[src/rtl/adc_stream_pkg.sv]
// Shared types and defaults for the ADC stream ingest blocks.
package adc_stream_pkg;

    localparam int unsigned DATA_W_DEF = 16;
    localparam int unsigned CNT_W_DEF  = 32;

    typedef enum logic [1:0] {
        EMPTY = 2'd0,
        ONE   = 2'd1,
        TWO   = 2'd2
    } skid_state_e;

endpackage

[src/rtl/axis_skid_buf.sv]
// Two-entry skid buffer between a valid/ready sink and a FIFO write port.
// ready_o is a flop; write strobe and data are combinational from the held entries.
module axis_skid_buf
    import adc_stream_pkg::*;
#(
    parameter int unsigned DATA_W = DATA_W_DEF
) (
    input  logic              clk_i,
    input  logic              rst_i,
    input  logic              enable_i,
    input  logic              valid_i,
    input  logic [DATA_W-1:0] data_i,
    input  logic              full_i,
    output logic              ready_o,
    output logic              accept_o,
    output logic              wr_en_o,
    output logic [DATA_W-1:0] wr_data_o
);

    skid_state_e       state_q, state_d;
    logic [DATA_W-1:0] ent0_q, ent0_d;
    logic [DATA_W-1:0] ent1_q, ent1_d;
    logic              ready_q, ready_d;
    logic              accept;
    logic              write;

    assign accept = valid_i & ready_q;
    assign write  = enable_i & (state_q != EMPTY) & ~full_i;

    always_ff @(posedge clk_i or posedge rst_i) begin
        if (rst_i) begin
            state_q <= EMPTY;
        end else begin
            state_q <= state_d;
        end
    end

    // Next state: a simultaneous accept and write leaves occupancy unchanged.
    always_comb begin
        state_d = state_q;
        if (!enable_i) begin
            state_d = EMPTY;
        end else begin
            case (state_q)
                EMPTY: if (accept) state_d = ONE;
                ONE: begin
                    if (accept && !write) begin
                        state_d = TWO;
                    end else if (!accept && write) begin
                        state_d = EMPTY;
                    end
                end
                TWO:     if (write) state_d = ONE;
                default: state_d = EMPTY;
            endcase
        end
    end

    always_comb begin
        accept_o  = accept;
        wr_en_o   = write;
        wr_data_o = ent0_q;
        ready_o   = ready_q;
    end

    // Entry 0 always holds the oldest beat; entry 1 only fills from ONE.
    always_comb begin
        ent0_d = ent0_q;
        ent1_d = ent1_q;
        case (state_q)
            EMPTY: if (accept) ent0_d = data_i;
            ONE: begin
                if (accept) begin
                    if (write) begin
                        ent0_d = data_i;
                    end else begin
                        ent1_d = data_i;
                    end
                end
            end
            TWO:     if (write) ent0_d = ent1_q;
            default: ent0_d = ent0_q;
        endcase
        ready_d = enable_i & (state_d != TWO);
    end

    always_ff @(posedge clk_i or posedge rst_i) begin
        if (rst_i) begin
            ent0_q  <= '0;
            ent1_q  <= '0;
            ready_q <= 1'b0;
        end else begin
            ent0_q  <= ent0_d;
            ent1_q  <= ent1_d;
            ready_q <= ready_d;
        end
    end

endmodule

[src/rtl/axis_stream_in.sv]
// AXI-Stream style sink feeding a FIFO through a skid buffer, with an
// accepted-beat counter and a sticky handshake-violation checker.
module axis_stream_in
    import adc_stream_pkg::*;
#(
    parameter int unsigned DATA_W = DATA_W_DEF,
    parameter int unsigned CNT_W  = CNT_W_DEF
) (
    input  logic              sys_clk,
    input  logic              sys_rst,
    input  logic              enable,
    input  logic              s_valid,
    output logic              s_ready,
    input  logic [DATA_W-1:0] s_data,
    output logic              fifo_wr_en,
    output logic [DATA_W-1:0] fifo_wr_data,
    input  logic              fifo_full,
    output logic [CNT_W-1:0]  beat_cnt,
    output logic              proto_err,
    input  logic              clr
);

    logic              accept;
    logic [CNT_W-1:0]  cnt_q, cnt_d;
    logic              pend_q, pend_d;
    logic [DATA_W-1:0] prev_data_q, prev_data_d;
    logic              err_q, err_d;
    logic              violation;

    axis_skid_buf #(
        .DATA_W (DATA_W)
    ) u_skid (
        .clk_i     (sys_clk),
        .rst_i     (sys_rst),
        .enable_i  (enable),
        .valid_i   (s_valid),
        .data_i    (s_data),
        .full_i    (fifo_full),
        .ready_o   (s_ready),
        .accept_o  (accept),
        .wr_en_o   (fifo_wr_en),
        .wr_data_o (fifo_wr_data)
    );

    // A stalled beat must stay valid with stable data until it is taken.
    assign violation = pend_q & (~s_valid | (s_data != prev_data_q)) & enable;

    always_comb begin
        cnt_d       = cnt_q;
        err_d       = err_q;
        pend_d      = s_valid & ~s_ready;
        prev_data_d = s_data;
        if (clr) begin
            cnt_d = '0;
            err_d = 1'b0;
        end else begin
            if (accept) begin
                cnt_d = cnt_q + CNT_W'(1);
            end
            if (violation) begin
                err_d = 1'b1;
            end
        end
    end

    always_ff @(posedge sys_clk or posedge sys_rst) begin
        if (sys_rst) begin
            cnt_q       <= '0;
            err_q       <= 1'b0;
            pend_q      <= 1'b0;
            prev_data_q <= '0;
        end else begin
            cnt_q       <= cnt_d;
            err_q       <= err_d;
            pend_q      <= pend_d;
            prev_data_q <= prev_data_d;
        end
    end

    assign beat_cnt  = cnt_q;
    assign proto_err = err_q;

endmodule

[config.mk]
export PLATFORM = asap7
export DESIGN_NAME = axis_stream_in
export DESIGN_NICKNAME = d
export VERILOG_FILES = /design/src/rtl/adc_stream_pkg.sv /design/src/rtl/axis_skid_buf.sv /design/src/rtl/axis_stream_in.sv
export SDC_FILE = /design/constraint.sdc
export NUM_CORES = 1
export LEC_CHECK = 0
export BUFFER_PORTS_ARGS = -buffer_cell BUFx4_ASAP7_75t_R
export CAP_MARGIN = 15
export CORE_MARGIN = 1.2
export CORE_UTILIZATION = 38
export CORNER = TC
export CTS_CLUSTER_DIAMETER = 10
export CTS_CLUSTER_SIZE = 40
export DETAILED_ROUTE_END_ITERATION = 7
export PLACE_DENSITY = 0.67
export SLEW_MARGIN = 5
export SYNTH_ARGS = -nofsm -noshare
export SYNTH_HDL_FRONTEND = slang
export SYNTH_SLANG_ARGS = --single-unit
[constraint.sdc]
# times in ps, capacitances in fF
create_clock -name sys_clk -period 290 [get_ports sys_clk]
set_input_delay 43.5 -clock sys_clk [delete_from_list [all_inputs] [get_ports sys_clk]]
set_output_delay 43.5 -clock sys_clk [all_outputs]
set_load 5 [all_outputs]
Yosys cells after proc, flatten, opt, wreduce, memory -nomap -nowiden
Cells that the tools add are included.

storage, ports and cells
  bits of input ports = 22
  output and inout bits = 51
  bits in registers = 85
  word-level logic and storage cells = 55

operators by class
  multiplexer cells = 15
  eq/ne operators = 8
  bitwise operators = 12
  reduce and logical (&&, ||, !) cells = 11
  add/sub/neg operators = 1

operators with widths
  kind                                                    count
  2-to-1 mux 16 bit                                       4
  2-to-1 mux 32 bit                                       2
  one-hot mux 16 bit (3 select lines)                     1
  adder 32 x 1 -> 32 bit (second input constant)          1
  inequality test 16 bit                                  1
  2-to-1 mux 2 bit                                        5
  inequality test 2 x 1 -> 1 bit (second input constant)  4
  bitwise AND 1 bit                                       7
  one-hot mux 2 bit (3 select lines)                      1
  nonzero test 2 bit                                      3
  AND reduction 5 bit                                     1
  NOT 1 bit                                               4
  AND reduction 3 bit                                     1
  nonzero test 3 bit                                      1
  equality test 2 x 1 -> 1 bit (second input constant)    1
  equality test 2 bit (second input constant)             1
  logical AND 1 bit                                       2
  logical NOT 1 bit                                       2
  logical NOT 2 bit                                       1
  2-to-1 mux 1 bit                                        2
  inequality test 2 bit (second input constant)           1
  bitwise OR 1 bit                                        1

Depth between registers and ports, before layout
Gate-level depths: netlist of the first run.

  word-level depth = 10
  gate-level depth with buffers = 7
  depth with buffers taken out = 5

Hierarchy
Synthesis of the first run repeated with hierarchy kept, for this count alone.

second synthesis, totals
  cells, all modules = 440
  area total of the unflattened synthesis = 64.575 sq um

by module, submodules not included
  module          instances  seq. area each (sq um)  area each (sq um)  cells an instance
  axis_stream_in  1          18.954                  36.946             236
  axis_skid_buf   1          13.268                  27.629             204

Worst setup path before layout of the first run
OpenSTA, ideal clock, no wires.

  kind = reg-to-reg
  start = reg cnt_q[5], in the netlist beat_cnt[5]
  end = reg cnt_q[26], in the netlist beat_cnt[26]
  arrival = 272.4 ps
  path slack = -9.9 ps
  required time = 262.5 ps
  library setup time = 27.5 ps
  period minus slack after synthesis = 299.9 ps
  buffers on the path = 0
  cell stages (with the launch flop) = 6
  path through = DFFASRHQNx1 > OR5x1 > OR4x2 > OR4x2 > OA21x2 > NOR3x2

between the ends
  cells in the longest elaborated chain, start to end = 3

ends and longest elaborated chain
  element                 line                  text
  start, declared         axis_stream_in.sv:24  logic [CNT_W-1:0] cnt_q, cnt_d;
  start signal, assigned  axis_stream_in.sv:73  cnt_q <= cnt_d;
  adder 32 x 1 -> 32 bit  axis_stream_in.sv:58  cnt_d = cnt_q + CNT_W'(1);
  2-to-1 mux 32 bit       axis_stream_in.sv:57  if (accept) begin
  2-to-1 mux 32 bit       axis_stream_in.sv:53  if (clr) begin

Every way passes these cells. The select of a mux whose other input is x is not followed.
A chain may end at the register's enable or synchronous reset.

Worst setup path in the final report of the first run
  start = reg cnt_q[4], in the netlist beat_cnt[4]
  end = reg cnt_q[26], in the netlist beat_cnt[26]

The elaborated chain is that of the path after synthesis.

==> results of run 1 <==
timing repair:
action,in CTS,in global routing
hold buffers,19,12
hold endpoints to repair,16,12
endpoints found under the setup margin,6,10
pin swaps,1,7
resized for setup,7,2
gates cloned,0,1
setup buffers,2,11
area by class of cell:
class                   instances  area (sq um)
clock buffers                  10         1.094
clock inverters                 6        0.5686
fillers                       824         78.57
inverters                      74         3.281
multi-input cells             243         25.88
flip-flops and latches         85         32.22
well taps                      94         2.741
tie cells                      85         3.718
repair buffers                153         14.33
synth_stat cells:
library cell,n,area share
AND5x1,4,0.0074
NOR2x1,11,0.015
AND3x1,13,0.018
NOR3x2,2,0.0093
TIEHIx1,1,0.00070
OR5x1,7,0.013
AOI211x1,1,0.0028
OA21x2,21,0.034
OR3x1,21,0.029
BUFx6f,1,0.0023
AND4x1,2,0.0033
XNOR2x2,25,0.064
OR2x4,1,0.0019
DFFASRHQNx1,85,0.51
AOI21x1,2,0.0037
OR2x2,4,0.0056
OA211x2,20,0.037
NAND2x1,22,0.031
AND2x4,1,0.0023
BUFx2,16,0.019
AO221x1,1,0.0023
OR4x1,12,0.020
AO21x1,41,0.057
INVx1,74,0.052
OR4x2,2,0.0037
NAND3x1,1,0.0026
XNOR2x1,2,0.0056
AND2x2,14,0.020
OAI21x1,13,0.024
critical path: cells and delay by family (launching register included):
kind / cells / cell delay [ps]
compound gates: 1 / 33
flops: 1 / 64
simple gates: 4 / 171
where the power goes:
group / switching (mW) / internal, mW
clock: 0.132 / 0.0791
combinational: 0.0929 / 0.0908
sequential: 0.0203 / 0.298
total: 0.245 / 0.468
how the worst min path moves through the flow:
stage,from,end,slack (ps),depth (start not counted)
2_1_floorplan,s_data[0],prev_data_q[0]$_DFF_PP0_,33,0
3_3_place_gp,s_data[1],prev_data_q[1]$_DFF_PP0_,59,1
3_5_place_dp,s_data[1],prev_data_q[1]$_DFF_PP0_,59,1
4_1_cts,s_data[7],prev_data_q[7]$_DFF_PP0_,0.5,2
5_1_grt,s_data[13],prev_data_q[13]$_DFF_PP0_,0.3,2
6_report,sys_rst,beat_cnt[21]$_DFFE_PP0P_,2,2
through the flow:
stage                     setup slack [ps]    util
final                                3.081  0.5162
after global routing                -1.922  0.5162
after CTS                           0.7213  0.5043
after detailed placement          -0.01765  0.4833
after global placement              0.8522  0.4833
after floorplan                     -5.929       -
per-layer routing:
metal	share of wire	up-vias	wire (um)
M3	0.54	250	732
M7	0	-	0
M2	0.36	2629	493
M6	0	0	0
M5	0.017	0	23
M4	0.084	45	115
M1	-	1767	-
flip-flops by register name, summed over array words and instances, names as in the netlist:
name / count
u_skid.ent1_q: 16
u_skid.state_q: 2
proto_err: 1
pend_q: 1
prev_data_q: 16
u_skid.wr_data_o: 16
u_skid.ready_o: 1
beat_cnt: 32
kinds of logic (layout without fill, tap and decap cells):
| group | after synthesis | after routing |
|---|---|---|
| buffers and inverters | 91 | 243 |
| AOI/OAI and AO/OA | 99 | 99 |
| xor gates and xnor gates | 27 | 27 |
| and+or+nand+nor | 117 | 117 |
| DFF | 85 | 85 |
| other | 1 | 85 |
==> impl_metrics.env, run 1 <==
export IMPL_cp_endpoint="beat_cnt[26]$_DFFE_PP0P_"
export IMPL_instances_no_fill=750
export IMPL_r2r_setup_slack_ps=3
export IMPL_clock_latency_ps=67
export IMPL_fp_dieH_um=15.24
export IMPL_worst_r2r_startpoint="beat_cnt[4]$_DFFE_PP0P_"
export IMPL_die_x_um=15.24
export IMPL_final_cell_mix="DFFASRHQNx1, TIEHIx1, BUFx4"
export IMPL_num_rows=47
export IMPL_num_vias=4691
export IMPL_total_power_mw=0.7128
export IMPL_drtIter0Drc=112
export IMPL_ys_types=29
export IMPL_dpl_cell_area_sq_um=78.50
export IMPL_relSlewSlack=0.6907
export IMPL_cts_root_buf="BUFx4"
export IMPL_yosysSeqAreaShare=0.5140
export IMPL_path_max_fanout=5
export IMPL_use_m4=0.02430
export IMPL_syn_area_sq_um=62.69
export IMPL_finalCritPeriodShare=0.9894
export IMPL_clockBufferDepth=2
export IMPL_vias_per_cell=6.255
export IMPL_grt_pass1_wl_um=2150
export IMPL_syn_avg_cell_area_sq_um=0.1493
export IMPL_drv_slew=0
export IMPL_crit_top_cell="OR4x2"
export IMPL_dieArea_sq_um=232.4
export IMPL_drive_above_1_share=0.3979
export IMPL_cp_start_kind="flip-flop"
export IMPL_synth_xor_area_share=0.06953
export IMPL_antenna_cells=0
export IMPL_skew_ps=4.419
export IMPL_cp_arrival_ps=334
export IMPL_grt_setup_unrepaired="yes"
export IMPL_holdWs_ps=1.591
export IMPL_max_stage_delay_ps=64
export IMPL_core_area_sq_um=162.4
export IMPL_use_m3=0.1580
export IMPL_reg2regPathDepth=5
export IMPL_status="complete, no violations"
export IMPL_grt_max_degree=34
export IMPL_setup_viol=0
export IMPL_ir_drop_mv=2.456
export IMPL_area_growth_syn_to_layout_pct=33.72
export IMPL_cts_sinks=85
export IMPL_drcViolationCount=0
export IMPL_startpoint="beat_cnt[4]$_DFFE_PP0P_"
export IMPL_io_buffers=72
export IMPL_worstSetupEndpointType="flip-flop"
export IMPL_fmax_mhz=3485
export IMPL_initial_core_util=0.3860
export IMPL_cts_htree_levels=3
export IMPL_ant_nets=0
export IMPL_fin_tns_setup_ps=0
export IMPL_required_ps=337
export IMPL_hold_path_class="in -> async"
export IMPL_worst_pin_slew_ps=98.96
export IMPL_hold_violations=0
export IMPL_yosys_area_share_simple=0.1816
export IMPL_crit_chain="OR5x1 -> OR4x2 -> OR4x2 -> OA21x2 -> NOR3x2"
export IMPL_place_inst=689
export IMPL_min_period_ps=286.9
export IMPL_power_density_nw_per_um2=8503
export IMPL_grt_ovfl_total=0
export IMPL_cts_buffers_inserted=9
export IMPL_drt_total_wl_um=1365
export IMPL_wl_per_cell_um=1.820
export IMPL_reg2reg_to="beat_cnt[26]$_DFFE_PP0P_"
export IMPL_floorplan_io_pins=73
export IMPL_synth_fa_ha_area_frac=0
export IMPL_clkTransAtPathRegs_ps=28
export IMPL_critPathKind="reg -> reg"
export IMPL_track_usage=0.07249
export IMPL_yosys_register_bits=85
export IMPL_busiest_layer="M3"
export IMPL_stdcell_area_sq_um=83.84
export IMPL_grt_pass1_vias=4349
export IMPL_synth_comb_area_leader="simple AND/OR/NAND/NOR gates"
export IMPL_grtUsagem2=0.1556
export IMPL_maxCapViolCount=0
export IMPL_gp_congestion=0.5474
export IMPL_final_nets=673
export IMPL_cp_slowest_cell="DFFASRHQNx1"
export IMPL_synth_compound_area_share=0.1616
export IMPL_p_leak_nw=68.56
export IMPL_cts_tree="done"
export IMPL_place_hpwl_um=986
export IMPL_first_pass_iters=4
export IMPL_syn_inst=420
export IMPL_ys_warn_count=1
(Power assumes the default switching activity.)
==> run 2: changes to the inputs <==
--- a/config.mk
+++ b/config.mk
@@ -13,6 +13,7 @@
 export CTS_CLUSTER_DIAMETER = 10
 export CTS_CLUSTER_SIZE = 40
 export DETAILED_ROUTE_END_ITERATION = 7
+export HOLD_SLACK_MARGIN = 5.0
 export PLACE_DENSITY = 0.67
 export SLEW_MARGIN = 5
 export SYNTH_ARGS = -nofsm -noshare
==> impl_metrics.env, run 2 (synthesis results as in run 1) <==
export IMPL_cp_arrival_ps=334
export IMPL_hold_violations=0
export IMPL_first_pass_iters=4
export IMPL_gp_congestion=0.5474
export IMPL_drcViolationCount=0
export IMPL_final_nets=676
export IMPL_final_fill_count=824
export IMPL_relSlewSlack=0.6898
export IMPL_drt_total_wl_um=1364
export IMPL_min_period_ps=286.8
export IMPL_clockBufferDepth=2
export IMPL_ant_nets=0
export IMPL_place_hpwl_um=986
export IMPL_fmax_mhz=3486
export IMPL_seqPwrFrac=0.446
export IMPL_ir_drop_mv=2.438
export IMPL_total_power_mw=0.7135
export IMPL_p_leak_nw=68.76
export IMPL_clkTransAtPathRegs_ps=27
export IMPL_clockPowerShare=0.295
export IMPL_instances_no_fill=753
export IMPL_grt_setup_unrepaired="yes"
export IMPL_status="complete, no violations"
export IMPL_critPathKind="reg -> reg"
export IMPL_cts_buffers_inserted=9
export IMPL_worstSetupEndpointType="flip-flop"
export IMPL_p_int_mw=0.4682
export IMPL_dieArea_sq_um=232.4
export IMPL_io_buffers=72
export IMPL_wl_per_cell_um=1.811
export IMPL_setup_viol=0
export IMPL_grt_pass1_wl_um=2185
export IMPL_cts_sinks=85
export IMPL_die_x_um=15.24
export IMPL_core_area_sq_um=162.4
export IMPL_drv_slew=0
export IMPL_pwr_share_comb=0.259
export IMPL_maxCapViolCount=0
export IMPL_final_cell_mix="DFFASRHQNx1, TIEHIx1, BUFx4"
export IMPL_cts_root_buf="BUFx4"
export IMPL_path_max_fanout=5
export IMPL_grt_ovfl_total=0
export IMPL_num_vias=4736
export IMPL_p_switching_mw=0.2453
export IMPL_cts_htree_levels=3
export IMPL_cts_tree="done"
export IMPL_largest_reg_flops=32
export IMPL_hold_path_class="in -> reg"
export IMPL_grt_pass1_vias=4426
export IMPL_grt_max_degree=34
export IMPL_area_growth_syn_to_layout_pct=34.07
export IMPL_floorplan_io_pins=73
export IMPL_finalCritPeriodShare=0.9891
export IMPL_drive_above_1_share=0.4006
export IMPL_skew_ps=4.799
export IMPL_required_ps=337
export IMPL_vias_per_cell=6.290
export IMPL_drtIter0Drc=117
export IMPL_track_usage=0.07352
export IMPL_num_rows=47
export IMPL_worst_pin_slew_ps=99.27
export IMPL_place_inst=689
export IMPL_cp_start_kind="flip-flop"
export IMPL_power_density_nw_per_um2=8489
export IMPL_sw_frac_of_total=0.3437
export IMPL_fp_dieH_um=15.24
export IMPL_fin_tns_setup_ps=0
export IMPL_clock_latency_ps=67
export IMPL_initial_core_util=0.3860
export IMPL_antenna_cells=0
[run 2: what timing repair did]
action	CTS	global route
setup buffers	2	11
endpoints found under the hold margin	48	0
pin swaps	1	7
resized for setup	7	2
hold buffers	34	0
cloned	0	1
setup endpoints to repair	6	10
[run 2: power groups by stage]
stage | Sequential, mW | Combinational [mW] | Clock [mW]
after CTS | 0.318 | 0.184 | 0.213
after floorplan | 0.325 | 0.128 | 0
after global placement | 0.326 | 0.173 | 0
final | 0.318 | 0.185 | 0.211
after detailed placement | 0.327 | 0.174 | 0
after global routing | 0.320 | 0.194 | 0.225
[run 2: per-stage QoR]
stage,cell area [sq um],setup WS (ps),utilization,hold WS (ps)
3_5_place_dp,78.50,-0.01765,0.4833,58.88
2_1_floorplan,66.37,-5.929,-,33.12
3_3_place_gp,78.50,0.8522,0.4833,58.80
5_1_grt,84.05,-1.922,0.5176,7.645
6_report,84.05,3.153,0.5176,12.55
4_1_cts,82.99,0.7213,0.5110,9.996
[run 2: layout make-up]
class,count,area [sq um],area share
tie,85,3.718,0.04423
multi-input combinational,243,25.88,0.3079
clock buffer,10,1.094,0.01301
clock inverter,6,0.5686,0.006765
sequential,85,32.22,0.3833
tap,94,2.741,0.03261
timing repair buffer,156,14.55,0.1731
inverter,74,3.281,0.03903
[run 2: final timing paths]
| check | from | end | slack [ps] | cells past startpoint |
|---|---|---|---|---|
| setup / recovery | beat_cnt[4]$_DFFE_PP0P_ | beat_cnt[26]$_DFFE_PP0P_ | 3 | 5 |
| hold / removal | s_valid | pend_q$_DFF_PP0_ | 13 | 2 |
| setup reg to reg | beat_cnt[4]$_DFFE_PP0P_ | beat_cnt[26]$_DFFE_PP0P_ | 3 | 5 |
| hold reg to reg | pend_q$_DFF_PP0_ | proto_err$_DFFE_PP0P_ | 64 | 2 |
| max in group asynchronous | sys_rst | u_skid.ent1_q[4]$_DFFE_PP0P_ | 187 | 4 |
| min in group asynchronous | sys_rst | beat_cnt[21]$_DFFE_PP0P_ | 19 | 3 |
[run 2: worst max-delay path, cell delays in order, from the launching register on]
cell	delay, ps
DFFASRHQNx1	64
OR5x1	53
OR4x2	52
OR4x2	53
OA21x2	33
NOR3x2	13
[run 2: per-layer routing]
metal  track usage  part of all wire  wire (um)  up-vias
M7               0                 0          0        -
M6               0                 0          0        0
M1               -                 -          -     1774
M3          0.1609              0.53        721      267
M5         0.01303             0.017         23        0
M4         0.02379             0.088        120       49
M2          0.1580              0.37        498     2646
==> run 3: changes to the inputs <==
--- a/config.mk
+++ b/config.mk
@@ -7,15 +7,18 @@
 export LEC_CHECK = 0
 export BUFFER_PORTS_ARGS = -buffer_cell BUFx4_ASAP7_75t_R
 export CAP_MARGIN = 15
+export CELL_PAD_IN_SITES_DETAIL_PLACEMENT = 0
+export CELL_PAD_IN_SITES_GLOBAL_PLACEMENT = 2
 export CORE_MARGIN = 1.2
-export CORE_UTILIZATION = 38
+export CORE_UTILIZATION = 35
 export CORNER = TC
 export CTS_CLUSTER_DIAMETER = 10
 export CTS_CLUSTER_SIZE = 40
 export DETAILED_ROUTE_END_ITERATION = 7
 export HOLD_SLACK_MARGIN = 5.0
-export PLACE_DENSITY = 0.67
+export PLACE_DENSITY = 0.83
 export SLEW_MARGIN = 5
 export SYNTH_ARGS = -nofsm -noshare
 export SYNTH_HDL_FRONTEND = slang
 export SYNTH_SLANG_ARGS = --single-unit
+export TNS_END_PERCENT = 1
==> constraint.sdc (replaced) <==
# times in ps, capacitances in fF
create_clock -name sys_clk -period 290 [get_ports sys_clk]
set_input_delay 43.5 -clock sys_clk [delete_from_list [all_inputs] [get_ports sys_clk]]
set_output_delay 43.5 -clock sys_clk [all_outputs]
set_load 0.5 [all_outputs]
==> impl_metrics.env, run 3 (synthesis results as in run 1) <==
export IMPL_drt_total_wl_um=1386
export IMPL_drcViolationCount=0
export IMPL_multi_input_area_sq_um=25.91
export IMPL_hold_path_class="in -> async"
export IMPL_worst_pin_slew_ps=83.03
export IMPL_clkTransAtPathRegs_ps=25
export IMPL_power_density_nw_per_um2=8488
export IMPL_cts_sinks=85
export IMPL_instances_no_fill=749
export IMPL_initial_core_util=0.3553
export IMPL_ant_nets=0
export IMPL_min_period_ps=285.8
export IMPL_cts_buffers_inserted=9
export IMPL_track_usage=0.07024
export IMPL_core_area_sq_um=176.5
export IMPL_dieArea_sq_um=249.1
export IMPL_wl_m2_um=584
export IMPL_grt_setup_unrepaired="yes"
export IMPL_setup_viol=0
export IMPL_num_vias=4628
export IMPL_place_inst=693
export IMPL_place_hpwl_um=992.5
export IMPL_floorplan_io_pins=73
export IMPL_final_cell_mix="DFFASRHQNx1, TIEHIx1, BUFx4"
export IMPL_fin_tns_setup_ps=0
export IMPL_grt_max_degree=39
export IMPL_antenna_cells=0
export IMPL_holdWs_ps=12.79
export IMPL_cp_start_kind="flip-flop"
export IMPL_wl_m3_um=645
export IMPL_seq_area_sq_um=32.22
export IMPL_worstSetupEndpointType="flip-flop"
export IMPL_wl_m4_um=117
export IMPL_hold_violations=0
export IMPL_gp_congestion=0.5373
export IMPL_grt_pass1_vias=4369
export IMPL_relSlewSlack=0.7405
export IMPL_critPathKind="reg -> reg"
export IMPL_status="complete, no violations"
export IMPL_largest_reg_flops=32
export IMPL_finalCritPeriodShare=0.9856
export IMPL_wl_per_cell_um=1.850
export IMPL_fp_dieH_um=15.78
export IMPL_clockBufferDepth=2
export IMPL_drive_above_1_share=0.3963
export IMPL_cts_root_buf="BUFx4"
export IMPL_path_max_fanout=5
export IMPL_vias_per_cell=6.179
export IMPL_io_buffers=72
export IMPL_drtIter0Drc=138
export IMPL_clock_latency_ps=65
export IMPL_maxCapViolCount=0
export IMPL_p_leak_nw=67.44
export IMPL_skew_ps=4.193
export IMPL_drv_slew=0
export IMPL_cts_htree_levels=3
export IMPL_required_ps=337
export IMPL_area_growth_syn_to_layout_pct=33.44
export IMPL_final_fill_count=937
export IMPL_first_pass_iters=3
export IMPL_grt_ovfl_total=0
export IMPL_fmax_mhz=3499
export IMPL_cts_tree="done"
export IMPL_die_x_um=15.78
export IMPL_final_nets=668
export IMPL_cp_arrival_ps=333
export IMPL_grt_pass1_wl_um=2216
export IMPL_num_rows=49
export IMPL_ir_drop_mv=3.531
## run 3: cell count changes in the layout (fill, tap and decap cells not counted), moves of 2 or more
cell	previous run	this run
INVx5	2	0
INVx4	2	0
BUFx3	43	36
BUFx10	0	2
## run 3: final timing paths
path                       slack, ps                       endpoint  cells after the start                     start
hold reg to reg                   69          proto_err$_DFFE_PP0P_                      2          pend_q$_DFF_PP0_
hold / removal                    13  u_skid.ent1_q[12]$_DFFE_PP0P_                      3                   sys_rst
setup / recovery                   4       beat_cnt[26]$_DFFE_PP0P_                      5  beat_cnt[18]$_DFFE_PP0P_
setup reg to reg                   4       beat_cnt[26]$_DFFE_PP0P_                      5  beat_cnt[18]$_DFFE_PP0P_
min in group sys_clk              13               pend_q$_DFF_PP0_                      2                   s_valid
max in group asynchronous        181        beat_cnt[7]$_DFFE_PP0P_                      4                   sys_rst
## run 3: power by group
part | switching (mW) | total (mW) | leakage [nW] | internal (mW)
clock | 0.117 | 0.231 | 2.39 | 0.114
combinational | 0.0702 | 0.161 | 51.1 | 0.0904
sequential | 0.0205 | 0.319 | 14.0 | 0.298
total | 0.208 | 0.710 | 67.4 | 0.502
## run 3: area by class of cell
cell class,instances,share of cell area
repair buffers,148,0.1647
multi-input cells,243,0.3097
flip-flops and latches,85,0.3852
inverters,74,0.03921
tie cells,85,0.04444
clock buffers,14,0.02091
clock inverters,2,0.001743
well taps,98,0.03416
## run 3: worst max-delay path, stage by stage (launching register included)
cell and delay, ps:
DFFASRHQNx1 78, OR4x1 42, OR4x1 43, OR4x2 57
OA21x2 33, NOR3x2 13
## run 3: layer usage
metal,vias to the layer above,part of all wire,GRT usage
M7,-,0,0
M6,0,0,0
M5,0,0.028,0.02112
M4,46,0.084,0.02012
M3,232,0.47,0.1316
M2,2593,0.42,0.1726
M1,1757,-,-
## run 3: repair_timing
item / 4_1_cts / 5_1_grt
setup buffers: 3 / 2
gates resized for setup: 2 / 3
setup endpoints to repair: 7 / 24
hold buffers: 33 / 1
cloned: 0 / 1
pin swaps: 0 / 4
hold endpoints to repair: 37 / 2
## run 3: metrics by stage
stage | cell area [sq um] | util | setup slack, ps | power (mW)
finish | 83.66 | 0.4741 | 4.189 | 0.7101
global placement | 78.67 | 0.4458 | -8.740 | 0.4769
global route | 83.66 | 0.4741 | -2.405 | 0.7360
CTS | 83.30 | 0.4720 | -0.6700 | 0.7137
floorplan | 66.37 | - | -5.929 | 0.4290
detailed placement | 78.67 | 0.4458 | -10.65 | 0.4781
